`src/rtl/pin_entry_transmitter_if.sv`:
```
`default_nettype none
// ============================================================================
//  Module      : pin_entry_transmitter_if
//  Description : Host/controller-side signal bundle of the PIN entry link.
//  Revision    : 1.0 - initial release
// ============================================================================
interface pin_entry_transmitter_if;
    logic        START;
    logic [15:0] PIN;
    logic        ACCESO_ACEPTADO;
    logic        ACCESO_DENEGADO;
    logic        SOLICITUD_ACCESO;
    logic [3:0]  DIGITO;
    logic        DIGITO_STB;
    logic        BUSY;
    logic        DONE;
    logic [1:0]  RESULT;

    modport master (
        output START, PIN, ACCESO_ACEPTADO, ACCESO_DENEGADO,
        input  SOLICITUD_ACCESO, DIGITO, DIGITO_STB, BUSY, DONE, RESULT
    );

    modport slave (
        input  START, PIN, ACCESO_ACEPTADO, ACCESO_DENEGADO,
        output SOLICITUD_ACCESO, DIGITO, DIGITO_STB, BUSY, DONE, RESULT
    );
endinterface
`default_nettype wire

```
`src/rtl/pin_entry_transmitter.sv`:
```
`default_nettype none
// ============================================================================
//  Module      : pin_entry_transmitter
//  Description : Sends a latched 16-bit PIN as four strobed nibbles, then
//                waits for an accept/deny verdict or a timeout.
//  Revision    : 1.0 - initial release
// ============================================================================
module pin_entry_transmitter #(
    parameter int GAP_CYCLES = 2,
    parameter int TIMEOUT    = 16
) (
    input  wire logic             CLK,
    input  wire logic             RESET,
    pin_entry_transmitter_if.slave bus
);

    localparam int c_gap_w = (GAP_CYCLES > 1) ? $clog2(GAP_CYCLES) : 1;
    localparam int c_tmo_w = (TIMEOUT > 1) ? $clog2(TIMEOUT) : 1;
    localparam logic [c_gap_w-1:0] c_gap_last = c_gap_w'(GAP_CYCLES - 1);
    localparam logic [c_tmo_w-1:0] c_tmo_last = c_tmo_w'(TIMEOUT - 1);

    typedef enum logic [2:0] {
        IDLE      = 3'd0,
        REQUEST   = 3'd1,
        SEND      = 3'd2,
        GAP       = 3'd3,
        WAIT_RESP = 3'd4,
        REPORT    = 3'd5
    } state_t;

    state_t               state_q,  state_d;
    logic [15:0]          shift_q,  shift_d;
    logic [1:0]           idx_q,    idx_d;
    logic [c_gap_w-1:0]   gap_q,    gap_d;
    logic [c_tmo_w-1:0]   tmo_q,    tmo_d;
    logic                 sol_q,    sol_d;
    logic [3:0]           digito_q, digito_d;
    logic                 stb_q,    stb_d;
    logic                 busy_q,   busy_d;
    logic                 done_q,   done_d;
    logic [1:0]           result_q, result_d;
    logic                 emit;

    always_comb begin
        state_d  = state_q;
        shift_d  = shift_q;
        idx_d    = idx_q;
        gap_d    = gap_q;
        tmo_d    = tmo_q;
        sol_d    = 1'b0;
        stb_d    = 1'b0;
        done_d   = 1'b0;
        digito_d = digito_q;
        result_d = result_q;
        emit     = 1'b0;

        case (state_q)
            IDLE: begin
                if (bus.START) begin
                    shift_d  = bus.PIN;
                    idx_d    = 2'd0;
                    gap_d    = '0;
                    tmo_d    = '0;
                    sol_d    = 1'b1;
                    result_d = 2'b00;
                    state_d  = REQUEST;
                end
            end
            REQUEST: begin
                idx_d   = 2'd0;
                emit    = 1'b1;
                state_d = SEND;
            end
            SEND: begin
                if (idx_q == 2'd3) begin
                    tmo_d   = '0;
                    state_d = WAIT_RESP;
                end else if (GAP_CYCLES == 0) begin
                    idx_d = idx_q + 2'd1;
                    emit  = 1'b1;
                end else begin
                    gap_d   = '0;
                    state_d = GAP;
                end
            end
            GAP: begin
                if (gap_q == c_gap_last) begin
                    idx_d   = idx_q + 2'd1;
                    emit    = 1'b1;
                    state_d = SEND;
                end else begin
                    gap_d = gap_q + c_gap_w'(1);
                end
            end
            WAIT_RESP: begin
                // Deny wins when both verdicts arrive together (fail-safe).
                if (bus.ACCESO_DENEGADO) begin
                    result_d = 2'b10;
                    done_d   = 1'b1;
                    state_d  = REPORT;
                end else if (bus.ACCESO_ACEPTADO) begin
                    result_d = 2'b01;
                    done_d   = 1'b1;
                    state_d  = REPORT;
                end else if (tmo_q == c_tmo_last) begin
                    result_d = 2'b11;
                    done_d   = 1'b1;
                    state_d  = REPORT;
                end else begin
                    tmo_d = tmo_q + c_tmo_w'(1);
                end
            end
            REPORT: begin
                state_d = IDLE;
            end
            default: begin
                state_d  = IDLE;
                shift_d  = '0;
                idx_d    = 2'd0;
                gap_d    = '0;
                tmo_d    = '0;
                digito_d = 4'h0;
                result_d = 2'b00;
            end
        endcase

        // Digits leave MSB-first; the shifter is consumed one nibble per strobe.
        if (emit) begin
            digito_d = shift_q[15:12];
            shift_d  = {shift_q[11:0], 4'h0};
            stb_d    = 1'b1;
        end

        busy_d = (state_d != IDLE);
    end

    always_ff @(posedge CLK) begin
        if (RESET) begin
            state_q  <= IDLE;
            shift_q  <= '0;
            idx_q    <= 2'd0;
            gap_q    <= '0;
            tmo_q    <= '0;
            sol_q    <= 1'b0;
            digito_q <= 4'h0;
            stb_q    <= 1'b0;
            busy_q   <= 1'b0;
            done_q   <= 1'b0;
            result_q <= 2'b00;
        end else begin
            state_q  <= state_d;
            shift_q  <= shift_d;
            idx_q    <= idx_d;
            gap_q    <= gap_d;
            tmo_q    <= tmo_d;
            sol_q    <= sol_d;
            digito_q <= digito_d;
            stb_q    <= stb_d;
            busy_q   <= busy_d;
            done_q   <= done_d;
            result_q <= result_d;
        end
    end

    assign bus.SOLICITUD_ACCESO = sol_q;
    assign bus.DIGITO           = digito_q;
    assign bus.DIGITO_STB       = stb_q;
    assign bus.BUSY             = busy_q;
    assign bus.DONE             = done_q;
    assign bus.RESULT           = result_q;

endmodule
`default_nettype wire

```
`src/flat_wrapper.sv`:
```
// flat-port wrapper written by rule: the top's interface ports become plain ports
module pin_entry_transmitter_flat 
#(
    parameter int GAP_CYCLES = 2,
    parameter int TIMEOUT    = 16
)
  (CLK, RESET, bus_START, bus_PIN, bus_ACCESO_ACEPTADO, bus_ACCESO_DENEGADO, bus_SOLICITUD_ACCESO, bus_DIGITO, bus_DIGITO_STB, bus_BUSY, bus_DONE, bus_RESULT);
  pin_entry_transmitter_if bus_i ();
  input  wire logic CLK;
  input  wire logic RESET;
  input wire logic [$bits(bus_i.START)-1:0] bus_START;
  input wire logic [$bits(bus_i.PIN)-1:0] bus_PIN;
  input wire logic [$bits(bus_i.ACCESO_ACEPTADO)-1:0] bus_ACCESO_ACEPTADO;
  input wire logic [$bits(bus_i.ACCESO_DENEGADO)-1:0] bus_ACCESO_DENEGADO;
  output wire logic [$bits(bus_i.SOLICITUD_ACCESO)-1:0] bus_SOLICITUD_ACCESO;
  output wire logic [$bits(bus_i.DIGITO)-1:0] bus_DIGITO;
  output wire logic [$bits(bus_i.DIGITO_STB)-1:0] bus_DIGITO_STB;
  output wire logic [$bits(bus_i.BUSY)-1:0] bus_BUSY;
  output wire logic [$bits(bus_i.DONE)-1:0] bus_DONE;
  output wire logic [$bits(bus_i.RESULT)-1:0] bus_RESULT;
  assign bus_i.START = bus_START;
  assign bus_i.PIN = bus_PIN;
  assign bus_i.ACCESO_ACEPTADO = bus_ACCESO_ACEPTADO;
  assign bus_i.ACCESO_DENEGADO = bus_ACCESO_DENEGADO;
  assign bus_SOLICITUD_ACCESO = bus_i.SOLICITUD_ACCESO;
  assign bus_DIGITO = bus_i.DIGITO;
  assign bus_DIGITO_STB = bus_i.DIGITO_STB;
  assign bus_BUSY = bus_i.BUSY;
  assign bus_DONE = bus_i.DONE;
  assign bus_RESULT = bus_i.RESULT;
  pin_entry_transmitter #(.GAP_CYCLES(GAP_CYCLES), .TIMEOUT(TIMEOUT)) u_core (.CLK(CLK), .RESET(RESET), .bus(bus_i));
endmodule
```
`config.mk`:
```
export PLATFORM = ihp-sg13g2
export DESIGN_NAME = pin_entry_transmitter_flat
export DESIGN_NICKNAME = d
export VERILOG_FILES = /design/src/rtl/pin_entry_transmitter_if.sv /design/src/rtl/pin_entry_transmitter.sv /design/src/flat_wrapper.sv
export SDC_FILE = /design/constraint.sdc
export NUM_CORES = 1
export LEC_CHECK = 0
export BUFFER_PORTS_ARGS = -buffer_cell sg13g2_buf_2
export CAP_MARGIN = 20
export CORE_AREA = 18 18 96 106
export CTS_CLUSTER_DIAMETER = 30
export DETAILED_ROUTE_END_ITERATION = 10
export DIE_AREA = 0 0 114 124
export PLACE_DENSITY = 0.79
export SLEW_MARGIN = 20
export SYNTH_ARGS = -nofsm -noshare
export SYNTH_HDL_FRONTEND = slang
export SYNTH_SLANG_ARGS = --single-unit
```
`constraint.sdc`:
```
create_clock -name CLK -period 1.3 [get_ports CLK]
set_input_delay 0.13 -clock CLK [delete_from_list [all_inputs] [get_ports CLK]]
set_output_delay 0.13 -clock CLK [all_outputs]
set_load 0.01 [all_outputs]
```
Yosys cells after proc, flatten, opt, wreduce, memory -nomap -nowiden --
Index checks and enable logic that the tools add are counted.
Storage, ports and cells: flip-flop bits (word level) 36, bits of input ports 21, output and inout bits 10, logic and storage cells 93
Operators by class: add/subtract/negate cells 3, equal/unequal tests 18, muxes and demuxes 36, bitwise gates (word level) 7, reductions and logical operators 17
Operators with widths (number):
- $mux W16 | 2
- $pmux W16 S2 | 1
- $mux W4 | 7
- $mux W3 | 6
- $pmux W4 S4 | 1
- $pmux W3 S5 | 1
- $pmux W2 S3 | 2
- $mux W2 | 5
- $ne A2 B2 Y1 const B | 5
- $mux W1 | 9
- $reduce_and A3 Y1 | 3
- $reduce_or A3 Y1 | 3
- $ne A2 B1 Y1 const B | 4
- $not A1 Y1 | 7
- $eq A3 B2 Y1 const B | 2
- $eq A3 B3 Y1 const B | 2
- $reduce_and A6 Y1 | 1
- $reduce_or A2 Y1 | 3
- $reduce_or A6 Y1 | 1
- $reduce_or A5 Y1 | 1
- $add A4 B1 Y4 const B | 1
- $eq A4 B4 Y1 const B | 1
- $ne A4 B3 Y1 const B | 1
- $pmux W1 S4 | 1
- other kinds (10) | 11

Depth between registers and ports, before layout --
Gate-level depths: netlist of the first run.
depth in word-level cells 6, mapped depth 7, mapped depth without buffers 4

Worst setup path after synthesis of the first run --
OpenSTA, ideal clock, no wires.
path type reg2reg, start point register u_core.state_q[0], end point register u_core.tmo_q[2], library setup time 0.138 ns, data arrival time 0.861 ns, required time 1.162 ns, slack 0.301 ns, cell stages (with the launch flop) 7, path buffers 2, period minus slack after synthesis 0.999 ns, cells stage by stage dfrbpq_1 -> buf_8 -> nor2_2 -> and2_1 -> buf_8 -> nand4_1 -> a221oi_1
Between the ends: cells in the longest elaborated chain, start to end 4, elaborated cells on any way between the ends 15, classes of those cells 10 x eq/ne; 1 x mux; 1 x bitwise; 3 x reduce/logical
RTL lines:
- start, declared | line pin_entry_transmitter.sv:31 | state_t state_q, state_d;
- start signal, assigned | line pin_entry_transmitter.sv:151 | state_q <= state_d;
- $eq A3 B3 Y1 (tied with other cells) | line pin_entry_transmitter.sv:57 | case (state_q)
- $reduce_or A3 Y1 (no line)
- $not A1 Y1 (no line)
- $reduce_and A6 Y1 (no line)
- end signal, assigned | line pin_entry_transmitter.sv:155 | tmo_q <= tmo_d;
- end, declared | line pin_entry_transmitter.sv:35 | logic [c_tmo_w-1:0] tmo_q, tmo_d;
Parallel ways exist; a longest one is shown, timed or not. A chain may end at the register's enable or synchronous reset.

Final worst setup path of the first run --
start point register u_core.state_q[1], end point register u_core.tmo_q[2]
The elaborated chain is that of the path after synthesis.

==> impl_metrics.prom, run 1 <==
# TYPE chip_impl_metric gauge
chip_impl_info{name="run_status",value="finished, final reports clean"} 1
chip_impl_metric{name="ys_types",unit=""} 30
chip_impl_metric{name="tap_cells",unit=""} 0
chip_impl_metric{name="max_freq",unit="MHz"} 864.6
chip_impl_metric{name="critical_path_required",unit="ns"} 1.39
chip_impl_info{name="critical_path_class",value="flop to flop"} 1
chip_impl_info{name="min_path_type",value="primary input to flop"} 1
chip_impl_metric{name="wire_length_of_the_first_global_routing_pass",unit="µm"} 11360
chip_impl_info{name="crit_end",value="u_core.tmo_q[2]$_SDFFE_PP0P_"} 1
chip_impl_metric{name="gr-usage-all-layers",unit="%"} 7.214
chip_impl_metric{name="clk_transition_reported_paths",unit="ns"} 0.04
chip_impl_metric{name="die_area",unit="µm²"} 14140
chip_impl_metric{name="yosysTopAreaCellShare",unit="%"} 48.41
chip_impl_info{name="reg2reg_from",value="u_core.state_q[1]$_SDFF_PP0_"} 1
chip_impl_metric{name="p_switching",unit="µW"} 448.7
chip_impl_metric{name="detail_route.iter0.violations",unit=""} 108
chip_impl_metric{name="crit_buf_inv",unit=""} 2
chip_impl_metric{name="post-cts-setup-buffer-count",unit=""} 0
chip_impl_info{name="unrepaired_setup_endpoints_after_global_routing",value="false"} 1
chip_impl_metric{name="number_of_top_level_pins",unit=""} 31
chip_impl_metric{name="grt_start_max_net_pins",unit=""} 9
chip_impl_info{name="cp_dominant_cell_by_count",value="sg13g2_a221oi_1"} 1
chip_impl_metric{name="drt.antenna.violating_nets",unit=""} 0
chip_impl_info{name="cp_top_family",value="compound AO/OA/AOI/OAI gates"} 1
chip_impl_metric{name="tightest_slew",unit="ns"} 0.3226
chip_impl_info{name="synthTopCellsByCount",value="36 x sg13g2_dfrbpq_1, 34 x sg13g2_a21oi_1, 22 x sg13g2_o21ai_1, 18 x sg13g2_and2_1, 16 x sg13g2_nand2_1"} 1
chip_impl_metric{name="yosys_register_bits",unit=""} 36
chip_impl_metric{name="num_vias",unit=""} 1857
chip_impl_metric{name="synthCells",unit=""} 231
chip_impl_metric{name="clockPowerShare",unit="%"} 21.9
chip_impl_metric{name="sequential_element_share_of_the_synthesized_area",unit="%"} 48.41
chip_impl_info{name="reg2reg_to",value="u_core.tmo_q[2]$_SDFFE_PP0P_"} 1
chip_impl_metric{name="wirelength",unit="µm"} 6839
chip_impl_info{name="worstSetupEndpointType",value="flop"} 1
chip_impl_metric{name="postLayoutSetupSlackWorst",unit="ns"} 0.1434
chip_impl_metric{name="hold_violations",unit=""} 0
chip_impl_metric{name="synth.yosys.warnings",unit=""} 1
chip_impl_info{name="crit_start",value="u_core.state_q[1]$_SDFF_PP0_"} 1
chip_impl_metric{name="critical_path.max_fanout",unit=""} 7
chip_impl_metric{name="dpl_cell_area",unit="µm²"} 4153
chip_impl_metric{name="vdd.ir_drop.worst",unit="V"} 0.006565
chip_impl_metric{name="share_of_post_route_cells_with_drive_strength_above_1",unit="%"} 14.87
chip_impl_metric{name="gpl.final_weighted_congestion",unit=""} 0.4902
chip_impl_info{name="ctsRootBufferMaster",value="sg13g2_buf_4"} 1
chip_impl_metric{name="die_width",unit="µm"} 114
chip_impl_metric{name="placementRows",unit=""} 23
chip_impl_metric{name="power.internal",unit="mW"} 1.945
chip_impl_metric{name="max-cap-violations",unit=""} 0
chip_impl_metric{name="drc",unit=""} 0
chip_impl_metric{name="dr.pass1.iters",unit=""} 4
chip_impl_metric{name="cellLeakagePower",unit="nW"} 166.6
chip_impl_info{name="crit_chain",value="buf_1 -> nor2b_1 -> a221oi_1 -> inv_1 -> a221oi_1"} 1
chip_impl_metric{name="pwr_density_cell",unit="nW/µm²"} 555.9
chip_impl_metric{name="netSwitchingFraction",unit="%"} 18.75
chip_impl_metric{name="hold_bufs_inserted_after_cts",unit=""} 0
chip_impl_metric{name="report.final.setup_viol",unit=""} 0
chip_impl_metric{name="synthesis.area",unit="µm²"} 3643
chip_impl_metric{name="power.combinational.fraction",unit="%"} 11.3
chip_impl_metric{name="drv_fanout",unit=""} 0
chip_impl_metric{name="grt-ovfl-total",unit=""} 0
chip_impl_metric{name="final_util",unit="%"} 63.69
chip_impl_metric{name="initial_core_utilization",unit="%"} 53.89
chip_impl_metric{name="critical_path_cell_count",unit=""} 5
chip_impl_metric{name="final_min_period_over_clock_period",unit="%"} 88.97
chip_impl_info{name="slowest_cell_on_crit_path",value="sg13g2_a221oi_1"} 1
chip_impl_metric{name="final_area",unit="µm²"} 4306
chip_impl_metric{name="post_cts_resized",unit=""} 0
chip_impl_metric{name="cts_max_level",unit=""} 3
chip_impl_info{name="tritoncts_clock_tree",value="built"} 1
chip_impl_metric{name="design.core.area",unit="µm²"} 6760
chip_impl_metric{name="layout.filler_cells",unit=""} 380
chip_impl_metric{name="worstSkewPairLatency",unit="ns"} 0.23
chip_impl_metric{name="post-place-ws",unit="ns"} 0.1491
chip_impl_metric{name="finalSetupTns",unit="ns"} 0
chip_impl_info{name="synth_most_common_cell",value="sg13g2_dfrbpq_1"} 1
chip_impl_metric{name="port_buffers",unit=""} 30
chip_impl_metric{name="syn-mean-instance-area",unit="µm²"} 15.77
chip_impl_metric{name="antenna_found_initial",unit=""} 0
chip_impl_info{name="critPathLaunchType",value="flop"} 1
chip_impl_metric{name="skew",unit="ns"} 0.006772
chip_impl_metric{name="reg2reg_setup_slack",unit="ns"} 0.14
chip_impl_metric{name="antennaDiodeCount",unit=""} 0
chip_impl_metric{name="layout.area.seq",unit="µm²"} 1764
chip_impl_metric{name="syn_to_final_growth",unit="%"} 18.18
chip_impl_metric{name="die_span_y",unit="µm"} 124
chip_impl_info{name="netlist.top_cell.by_area",value="sg13g2_dfrbpq_1"} 1
chip_impl_metric{name="via_per_inst",unit=""} 5.877
chip_impl_info{name="worst_hold_startpoint",value="bus_PIN[2]"} 1
chip_impl_metric{name="critical_path.max_stage_delay",unit="ns"} 0.31
chip_impl_metric{name="multiInputGateArea",unit="µm²"} 1611
chip_impl_metric{name="timing.reg2reg.worst_path_depth",unit=""} 5
chip_impl_metric{name="p_seq_share",unit="%"} 66.8
chip_impl_info{name="synth_ff_type",value="sg13g2_dfrbpq_1"} 1
chip_impl_metric{name="cts_inserted_buffers",unit=""} 9
chip_impl_metric{name="timing.critical_path.arrival",unit="ns"} 1.24
chip_impl_metric{name="numClockSinks",unit=""} 36
chip_impl_info{name="top_cells_by_area_synth",value="sg13g2_dfrbpq_1 48%, sg13g2_a21oi_1 8.5%, sg13g2_o21ai_1 5.5%"} 1
chip_impl_metric{name="final_report_max_slew_violation_count",unit=""} 0
chip_impl_metric{name="layout_min_cycle_time",unit="ns"} 1.157
chip_impl_metric{name="slew_headroom",unit="%"} 87.13
chip_impl_metric{name="grt_pass1_vias",unit=""} 1893
chip_impl_metric{name="finish.net_count",unit=""} 335
chip_impl_metric{name="detailed_place_hpwl",unit="µm"} 5311
chip_impl_metric{name="max-clock-path-buffers",unit=""} 2
chip_impl_metric{name="wire_per_inst",unit="µm"} 21.64
[worst min-delay path by stage]
stage	to	slack, ns	cells after the start
finish	u_core.shift_q[2]$_SDFFE_PP0P_	0.07	3
detailed placement	u_core.bus.DIGITO[1]$_SDFFE_PP0P_	0.30	2
CTS	u_core.shift_q[2]$_SDFFE_PP0P_	0.06	3
global placement	u_core.bus.DIGITO[1]$_SDFFE_PP0P_	0.29	2
global route	u_core.shift_q[2]$_SDFFE_PP0P_	0.06	3
floorplan	u_core.shift_q[0]$_SDFFE_PP0P_	0.23	2
[flip-flops by register name, indices dropped and copies added (netlist names), 2 cells and up]
signal,count
u_core.bus.DIGITO,4
u_core.tmo_q,4
u_core.state_q,3
u_core.shift_q,16
u_core.idx_q,2
u_core.bus.RESULT,2
[cell type report]
cell class	instances	share of cell area (%)
tie	36	6.068
sequential	36	40.96
multi-input combinational	165	37.42
clock inverter	4	0.5057
timing repair buffer	55	10.62
inverter	11	1.391
clock buffer	9	3.034
[cell usage in the layout (no fill, tap or decap)]
| master | n |
|---|---|
| sg13g2_dfrbpq_1 | 36 |
| sg13g2_tiehi | 36 |
| sg13g2_a21oi_1 | 34 |
| sg13g2_buf_2 | 32 |
| sg13g2_buf_1 | 23 |
| sg13g2_o21ai_1 | 22 |
| sg13g2_and2_1 | 18 |
| sg13g2_nand2_1 | 16 |
| sg13g2_inv_1 | 15 |
| sg13g2_a22oi_1 | 15 |
| sg13g2_or3_1 | 12 |
| sg13g2_nand3_1 | 9 |
| sg13g2_buf_4 | 9 |
| sg13g2_nand4_1 | 6 |
| sg13g2_nor2b_1 | 4 |
| sg13g2_a221oi_1 | 4 |
| sg13g2_nor2_1 | 4 |
| sg13g2_nor2_2 | 3 |
| sg13g2_nor3_1 | 3 |
| sg13g2_nand2b_1 | 3 |
| sg13g2_or2_1 | 3 |
| sg13g2_nor4_1 | 2 |
| sg13g2_nand2b_2 | 1 |
| sg13g2_nor3_2 | 1 |
| sg13g2_nor2b_2 | 1 |
| sg13g2_nand3b_1 | 1 |
| sg13g2_mux2_1 | 1 |
| sg13g2_a21o_1 | 1 |
| sg13g2_and4_1 | 1 |
[power groups by stage]
stage	clock (mW)	sequential (mW)	combinational, mW
2_1_floorplan	0	1.61	0.200
3_3_place_gp	0	1.61	0.260
3_5_place_dp	0	1.62	0.266
4_1_cts	0.541	1.60	0.268
5_1_grt	0.593	1.60	0.304
6_report	0.524	1.60	0.271
[per-stage QoR]
stage | hold WS [ns] | total power [mW] | cells
5_1_grt | 0.06033 | 2.498 | 316
3_3_place_gp | 0.2923 | 1.873 | 303
2_1_floorplan | 0.2328 | 1.807 | 266
4_1_cts | 0.06182 | 2.407 | 316
6_report | 0.07198 | 2.393 | 316
3_5_place_dp | 0.2954 | 1.883 | 303
[logic make-up after synthesis]
family                 count (synthesis)  synth area share, %
AND/OR/NAND/NOR                       88                23.36
AO/OA/AOI/OAI                         76                20.36
flip-flops                            36                48.41
buffers and inverters                 29                7.172
multiplexers                           1               0.4981
other                                  1               0.1992
[routing by layer]
| metal | routed length (µm) | part of all wire (%) | global-route usage [%] |
|---|---|---|---|
| Metal2 | 3683 | 54 | 18.38 |
| Metal3 | 3012 | 44 | 11.13 |
| Metal4 | 138 | 2.0 | 0 |
| Metal5 | 5 | 0.073 | 0 |
[worst reg2reg max path: cells and delay by family, from the launching register on]
| kind | cells | stage delay [ns] |
|---|---|---|
| buffers and inverters | 2 | 0.23 |
| AOI/OAI and AO/OA | 2 | 0.45 |
| DFF | 1 | 0.25 |
| and+or+nand+nor | 1 | 0.09 |
No activity file was read; power rests on OpenSTA's default activity.
==> run 2, diff against run 1 <==
Settings changed: CORE_AREA 18 18 96 106 to 18 18 125 138, DIE_AREA 0 0 114 124 to 0 0 143 156, PLACE_DENSITY 0.79 to unset.
Clock period 1.3 ns to 1.49 ns, I/O delays scaled along.
==> run 2 against run 1 <==
Via count down 1.6%. Largest power group unchanged. Clock skew down 0.0018 ns. Utilization down 29 points. Sequential power down 13%. Worst hold slack better by 0.021 ns.
==> impl_metrics.prom, run 2 (same netlist as run 1, synthesis figures left out) <==
# TYPE chip_impl_metric gauge
chip_impl_metric{name="num_vias",unit=""} 1828
chip_impl_metric{name="grt.metal3_usage",unit="%"} 7.549
chip_impl_metric{name="dr.pass1.iters",unit=""} 4
chip_impl_metric{name="grtUsagemetal2",unit="%"} 10.92
chip_impl_info{name="crit_chain",value="buf_1 -> nor2_2 -> buf_1 -> a22oi_1 -> or3_1 -> a21oi_1"} 1
chip_impl_info{name="worstSetupEndpointType",value="flop"} 1
chip_impl_metric{name="non_filler_instances",unit=""} 314
chip_impl_metric{name="post-cts-setup-buffer-count",unit=""} 0
chip_impl_metric{name="port_buffers",unit=""} 30
chip_impl_info{name="run_status",value="finished, final reports clean"} 1
chip_impl_info{name="most-common-layout-cells",value="36 x sg13g2_dfrbpq_1, 36 x sg13g2_tiehi, 34 x sg13g2_a21oi_1"} 1
chip_impl_metric{name="detail_route.iter0.violations",unit=""} 61
chip_impl_metric{name="cts_inserted_buffers",unit=""} 9
chip_impl_metric{name="syn_to_final_growth",unit="%"} 17.68
chip_impl_metric{name="layout.filler_cells",unit=""} 845
chip_impl_metric{name="finish.net_count",unit=""} 333
chip_impl_metric{name="vdd.ir_drop.worst",unit="V"} 0.004143
chip_impl_metric{name="post-place-ws",unit="ns"} 0.3155
chip_impl_metric{name="finalSetupTns",unit="ns"} 0
chip_impl_metric{name="numClockSinks",unit=""} 36
chip_impl_metric{name="drv_fanout",unit=""} 0
chip_impl_metric{name="gr-usage-all-layers",unit="%"} 4.534
chip_impl_metric{name="drc",unit=""} 0
chip_impl_metric{name="grt_pass1_vias",unit=""} 1884
chip_impl_metric{name="dpl_cell_area",unit="µm²"} 4135
chip_impl_metric{name="wire_per_inst",unit="µm"} 22.42
chip_impl_metric{name="slew_headroom",unit="%"} 84.97
chip_impl_metric{name="tightest_slew",unit="ns"} 0.3770
chip_impl_metric{name="grt-ovfl-total",unit=""} 0
chip_impl_metric{name="final_area",unit="µm²"} 4287
chip_impl_metric{name="die_span_y",unit="µm"} 156
chip_impl_metric{name="cellLeakagePower",unit="nW"} 521.5
chip_impl_metric{name="antenna_found_initial",unit=""} 0
chip_impl_metric{name="layout_min_cycle_time",unit="ns"} 1.216
chip_impl_info{name="critPathLaunchType",value="flop"} 1
chip_impl_info{name="min_path_type",value="primary input to flop"} 1
chip_impl_info{name="ctsRootBufferMaster",value="sg13g2_buf_4"} 1
chip_impl_metric{name="timing.reg2reg.worst_path_depth",unit=""} 6
chip_impl_metric{name="initial_core_utilization",unit="%"} 29.18
chip_impl_metric{name="share_of_post_route_cells_with_drive_strength_above_1",unit="%"} 14.33
chip_impl_metric{name="critical_path.max_stage_delay",unit="ns"} 0.22
chip_impl_metric{name="design.core.area",unit="µm²"} 12490
chip_impl_metric{name="antennaDiodeCount",unit=""} 0
chip_impl_info{name="reg2reg_from",value="u_core.state_q[1]$_SDFF_PP0_"} 1
chip_impl_metric{name="worstSkewPairLatency",unit="ns"} 0.23
chip_impl_metric{name="min_path_cells",unit=""} 3
chip_impl_metric{name="wire_length_of_the_first_global_routing_pass",unit="µm"} 11250
chip_impl_metric{name="instance_count_after_placement_with_tap_cells_included",unit=""} 301
chip_impl_metric{name="postLayoutSetupSlackWorst",unit="ns"} 0.2738
chip_impl_info{name="tritoncts_clock_tree",value="built"} 1
chip_impl_metric{name="die_area",unit="µm²"} 22310
chip_impl_metric{name="final_min_period_over_clock_period",unit="%"} 81.62
chip_impl_metric{name="gpl.final_weighted_congestion",unit=""} 0.4989
chip_impl_metric{name="max-cap-violations",unit=""} 0
chip_impl_info{name="worst_hold_startpoint",value="bus_PIN[1]"} 1
chip_impl_metric{name="globalRoutemetal4Util",unit="%"} 0
chip_impl_metric{name="tap_cells",unit=""} 0
chip_impl_metric{name="grt_start_max_net_pins",unit=""} 9
chip_impl_metric{name="max-clock-path-buffers",unit=""} 2
chip_impl_info{name="registers.top_by_ff_count",value="u_core.shift_q"} 1
chip_impl_metric{name="post_cts_resized",unit=""} 0
chip_impl_metric{name="report.final.setup_viol",unit=""} 0
chip_impl_metric{name="placementRows",unit=""} 31
chip_impl_metric{name="final_report_max_slew_violation_count",unit=""} 0
chip_impl_info{name="unrepaired_setup_endpoints_after_global_routing",value="false"} 1
chip_impl_info{name="crit_start",value="u_core.state_q[1]$_SDFF_PP0_"} 1
chip_impl_metric{name="via_per_inst",unit=""} 5.822
chip_impl_metric{name="critical_path_required",unit="ns"} 1.59
chip_impl_metric{name="wirelength",unit="µm"} 7040
chip_impl_info{name="critical_path_class",value="flop to flop"} 1
chip_impl_metric{name="cts_max_level",unit=""} 3
chip_impl_metric{name="hold_violations",unit=""} 0
chip_impl_info{name="grt-busiest-layer",value="Metal2"} 1
chip_impl_metric{name="number_of_top_level_pins",unit=""} 31
chip_impl_metric{name="die_width",unit="µm"} 143
chip_impl_metric{name="timing.critical_path.arrival",unit="ns"} 1.31
chip_impl_metric{name="skew",unit="ns"} 0.005000
chip_impl_metric{name="clk_transition_reported_paths",unit="ns"} 0.04
chip_impl_metric{name="detailed_place_hpwl",unit="µm"} 5520
chip_impl_metric{name="max_freq",unit="MHz"} 822.2
chip_impl_metric{name="hold_bufs_inserted_after_cts",unit=""} 0
chip_impl_metric{name="largest_reg_flops",unit=""} 16
chip_impl_metric{name="pwr_density_cell",unit="nW/µm²"} 485.9
chip_impl_info{name="slowest_cell_on_crit_path",value="sg13g2_dfrbpq_1"} 1
chip_impl_metric{name="drt.antenna.violating_nets",unit=""} 0
chip_impl_info{name="cp_dominant_cell_by_count",value="sg13g2_buf_1"} 1
chip_impl_metric{name="critical_path.max_fanout",unit=""} 8
## run 2: changes by cell type in the layout (fill, tap and decap cells not counted)
cell / delta
sg13g2_buf_2: -2
## run 2: through the flow
step                hold slack, ns  utilization [%]  power, mW
floorplan                   0.2518                -      1.577
global route               0.07008            34.34      2.179
global placement            0.2910            33.12      1.638
detailed placement          0.2972            33.12      1.641
CTS                        0.08105            34.34      2.104
finish                     0.09283            34.34      2.083
## run 2: where the power goes
part | total, mW | internal (mW) | switching (mW)
Sequential | 1.39 | 1.37 | 0.0181
Clock | 0.456 | 0.229 | 0.226
Combinational | 0.236 | 0.0930 | 0.143
Total | 2.08 | 1.70 | 0.387
## run 2: routing by layer
metal	routed length [µm]	share of wire, %	vias to the layer above
Metal1	-	-	971
Metal2	3565	51	810
Metal3	3249	46	47
Metal4	225	3.2	0
Metal5	0	0	-
## run 2: worst paths after layout
kind                                       endpoint  slack [ns]
setup / recovery     u_core.shift_q[7]$_SDFFE_PP0P_        0.27
hold / removal       u_core.shift_q[1]$_SDFFE_PP0P_        0.09
setup reg to reg     u_core.shift_q[7]$_SDFFE_PP0P_        0.27
hold reg to reg   u_core.bus.RESULT[0]$_SDFFE_PP0P_        0.31
## run 2: area by class of cell
| class | instances | area, µm² | area share, % |
|---|---|---|---|
| clock inverters | 4 | 21.77 | 0.5078 |
| clock buffers | 9 | 130.6 | 3.047 |
| repair buffers | 53 | 439.1 | 10.24 |
| tie cells | 36 | 261.3 | 6.094 |
| multi-input cells | 165 | 1611 | 37.58 |
| flip-flops and latches | 36 | 1764 | 41.13 |
| inverters | 11 | 59.88 | 1.397 |
## run 2: worst max-delay path, delay by kind of cell, from the launching register on
family	cells	cell delay (ns)
AO/OA/AOI/OAI	2	0.18
buffers and inverters	2	0.36
flip-flops	1	0.22
AND/OR/NAND/NOR	2	0.32
==> run 3, diff against run 2 <==
Clock period 1.49 ns to 1.2 ns, I/O delays scaled along.
==> run 3 against run 2 <==
Routed wire length grew 0.61%. Non-clock buffer count grew 7. Register-to-register slack lost 0.17 ns. Global-route usage is essentially flat. Maximum frequency grew 10%. Via count grew 1.4%. Sequential share of layout area shrank 0.77 points. Sequential power grew 24%. Sequential cell count is the same. Clock-buffer cell count is the same. Die area is the same. Critical path type unchanged. Critical endpoint is now u_core.shift_q[6]$_SDFFE_PP0P_. Largest cell class unchanged. Highest routed layer unchanged.
==> impl_metrics.prom, run 3 (same netlist as run 1, synthesis figures left out) <==
# TYPE chip_impl_metric gauge
chip_impl_metric{name="drv_fanout",unit=""} 0
chip_impl_metric{name="vdd.ir_drop.worst",unit="V"} 0.005887
chip_impl_metric{name="max_freq",unit="MHz"} 908.5
chip_impl_metric{name="detailed_place_hpwl",unit="µm"} 5570
chip_impl_metric{name="wire_per_inst",unit="µm"} 22.07
chip_impl_metric{name="dr.pass1.iters",unit=""} 4
chip_impl_metric{name="final_area",unit="µm²"} 4369
chip_impl_metric{name="initial_core_utilization",unit="%"} 29.18
chip_impl_metric{name="max-clock-path-buffers",unit=""} 2
chip_impl_info{name="critical_path_class",value="flop to flop"} 1
chip_impl_metric{name="syn_to_final_growth",unit="%"} 19.92
chip_impl_metric{name="timing.reg2reg.worst_path_depth",unit=""} 5
chip_impl_metric{name="final_min_period_over_clock_period",unit="%"} 91.72
chip_impl_metric{name="hold_bufs_inserted_after_cts",unit=""} 0
chip_impl_metric{name="die_area",unit="µm²"} 22310
chip_impl_metric{name="worstSkewPairLatency",unit="ns"} 0.23
chip_impl_metric{name="die_width",unit="µm"} 143
chip_impl_metric{name="cellLeakagePower",unit="nW"} 514.8
chip_impl_metric{name="design.core.area",unit="µm²"} 12490
chip_impl_metric{name="reg2reg_setup_slack",unit="ns"} 0.1
chip_impl_metric{name="gr-usage-all-layers",unit="%"} 4.580
chip_impl_metric{name="finalSetupTns",unit="ns"} 0
chip_impl_metric{name="tap_cells",unit=""} 0
chip_impl_metric{name="layout_min_cycle_time",unit="ns"} 1.101
chip_impl_info{name="critPathLaunchType",value="flop"} 1
chip_impl_metric{name="number_of_top_level_pins",unit=""} 31
chip_impl_metric{name="antennaDiodeCount",unit=""} 0
chip_impl_metric{name="numClockSinks",unit=""} 36
chip_impl_metric{name="wirelength",unit="µm"} 7083
chip_impl_metric{name="post_layout_total_power",unit="mW"} 2.605
chip_impl_metric{name="tightest_slew",unit="ns"} 0.3352
chip_impl_metric{name="cts_inserted_buffers",unit=""} 9
chip_impl_metric{name="num_vias",unit=""} 1854
chip_impl_metric{name="dpl_cell_area",unit="µm²"} 4200
chip_impl_info{name="tritoncts_clock_tree",value="built"} 1
chip_impl_metric{name="hold_violations",unit=""} 0
chip_impl_info{name="most-common-layout-cells",value="36 x sg13g2_dfrbpq_1, 36 x sg13g2_tiehi, 34 x sg13g2_a21oi_1, 34 x sg13g2_buf_2, 24 x sg13g2_buf_1"} 1
chip_impl_metric{name="finish.net_count",unit=""} 340
chip_impl_info{name="reg2reg_to",value="u_core.shift_q[6]$_SDFFE_PP0P_"} 1
chip_impl_metric{name="min_path_cells",unit=""} 3
chip_impl_metric{name="wire_length_of_the_first_global_routing_pass",unit="µm"} 11390
chip_impl_metric{name="drt.antenna.violating_nets",unit=""} 0
chip_impl_metric{name="skew",unit="ns"} 0.003862
chip_impl_metric{name="die_span_y",unit="µm"} 156
chip_impl_info{name="min_path_type",value="primary input to flop"} 1
chip_impl_metric{name="grt_start_max_net_pins",unit=""} 9
chip_impl_metric{name="slew_headroom",unit="%"} 86.63
chip_impl_metric{name="post-place-ws",unit="ns"} 0.08546
chip_impl_info{name="worst_hold_path.endpoint",value="u_core.shift_q[2]$_SDFFE_PP0P_"} 1
chip_impl_metric{name="gpl.final_weighted_congestion",unit=""} 0.4951
chip_impl_metric{name="clk_transition_reported_paths",unit="ns"} 0.04
chip_impl_metric{name="drc",unit=""} 0
chip_impl_metric{name="share_of_post_route_cells_with_drive_strength_above_1",unit="%"} 15.89
chip_impl_metric{name="postLayoutSetupSlackWorst",unit="ns"} 0.09932
chip_impl_metric{name="critical_path.max_fanout",unit=""} 8
chip_impl_info{name="worst_hold_startpoint",value="bus_PIN[2]"} 1
chip_impl_metric{name="port_buffers",unit=""} 30
chip_impl_metric{name="placementRows",unit=""} 31
chip_impl_metric{name="cts_max_level",unit=""} 3
chip_impl_metric{name="timing.critical_path.arrival",unit="ns"} 1.20
chip_impl_info{name="unrepaired_setup_endpoints_after_global_routing",value="false"} 1
chip_impl_info{name="run_status",value="finished, final reports clean"} 1
chip_impl_metric{name="final_report_max_slew_violation_count",unit=""} 0
chip_impl_metric{name="grt_pass1_vias",unit=""} 1928
chip_impl_info{name="reg2reg_from",value="u_core.state_q[1]$_SDFF_PP0_"} 1
chip_impl_metric{name="detail_route.iter0.violations",unit=""} 78
chip_impl_metric{name="largest_reg_flops",unit=""} 16
chip_impl_info{name="crit_start",value="u_core.state_q[1]$_SDFF_PP0_"} 1
chip_impl_info{name="ctsRootBufferMaster",value="sg13g2_buf_4"} 1
chip_impl_metric{name="report.final.setup_viol",unit=""} 0
chip_impl_metric{name="via_per_inst",unit=""} 5.776
chip_impl_metric{name="antenna_found_initial",unit=""} 0
chip_impl_metric{name="max-cap-violations",unit=""} 0
chip_impl_info{name="registers.top_by_ff_count",value="u_core.shift_q"} 1
chip_impl_info{name="worstSetupEndpointType",value="flop"} 1
chip_impl_metric{name="pwr_density_cell",unit="nW/µm²"} 596.3
chip_impl_metric{name="grt-ovfl-total",unit=""} 0
chip_impl_metric{name="critical_path_required",unit="ns"} 1.30
-- run 3: changes by cell type in the layout (fill, tap and decap cells not counted), sizes merged --
cell,delta
buf,+7
-- run 3: how the worst max path moves through the flow --
stage | to | slack (ns)
2_1_floorplan | u_core.tmo_q[2]$_SDFFE_PP0P_ | 0.20
3_3_place_gp | u_core.shift_q[15]$_SDFFE_PP0P_ | 0.14
3_5_place_dp | u_core.shift_q[15]$_SDFFE_PP0P_ | 0.09
4_1_cts | u_core.shift_q[15]$_SDFFE_PP0P_ | 0.07
5_1_grt | u_core.shift_q[6]$_SDFFE_PP0P_ | 0.008
6_report | u_core.shift_q[6]$_SDFFE_PP0P_ | 0.1
-- run 3: critical path, cell delays in order, from the launching register on --
cell and delay, ns:
sg13g2_dfrbpq_1 0.27, sg13g2_nand2b_2 0.12, sg13g2_a221oi_1 0.21, sg13g2_buf_1 0.20, sg13g2_o21ai_1 0.09, sg13g2_a21oi_1 0.08
-- run 3: final cells by class --
cell class	instances	area (µm²)
timing repair buffer	60	520.7
clock buffer	9	130.6
fill	854	8118
sequential	36	1764
tie	36	261.3
inverter	11	59.88
clock inverter	4	21.77
multi-input combinational	165	1611
-- run 3: stage by stage --
step,hold slack [ns],cells,utilization (%)
after global routing,0.04187,321,34.99
after CTS,0.04435,320,34.86
after global placement,0.2893,307,33.64
after floorplan,0.2228,266,-
final,0.05669,321,34.99
after detailed placement,0.2928,307,33.64
-- run 3: metal layers --
| layer | share of wire, % | global-route usage (%) | routed length, µm |
|---|---|---|---|
| Metal2 | 53 | 11.04 | 3743 |
| Metal3 | 45 | 7.485 | 3184 |
| Metal4 | 2.2 | 0.1654 | 156 |
| Metal5 | 0 | 0 | 0 |
-- run 3: report_power, final --
| group | internal [mW] | switching (mW) |
|---|---|---|
| logic | 0.126 | 0.178 |
| clock network | 0.284 | 0.285 |
| registers | 1.70 | 0.0262 |
| total | 2.12 | 0.490 |
-- run 3: timing repair --
item                                    4_1_cts  5_1_grt
hold endpoints to repair                      0        0
resized for setup                             0        1
endpoints found under the setup margin        0        9
setup buffers                                 0        1
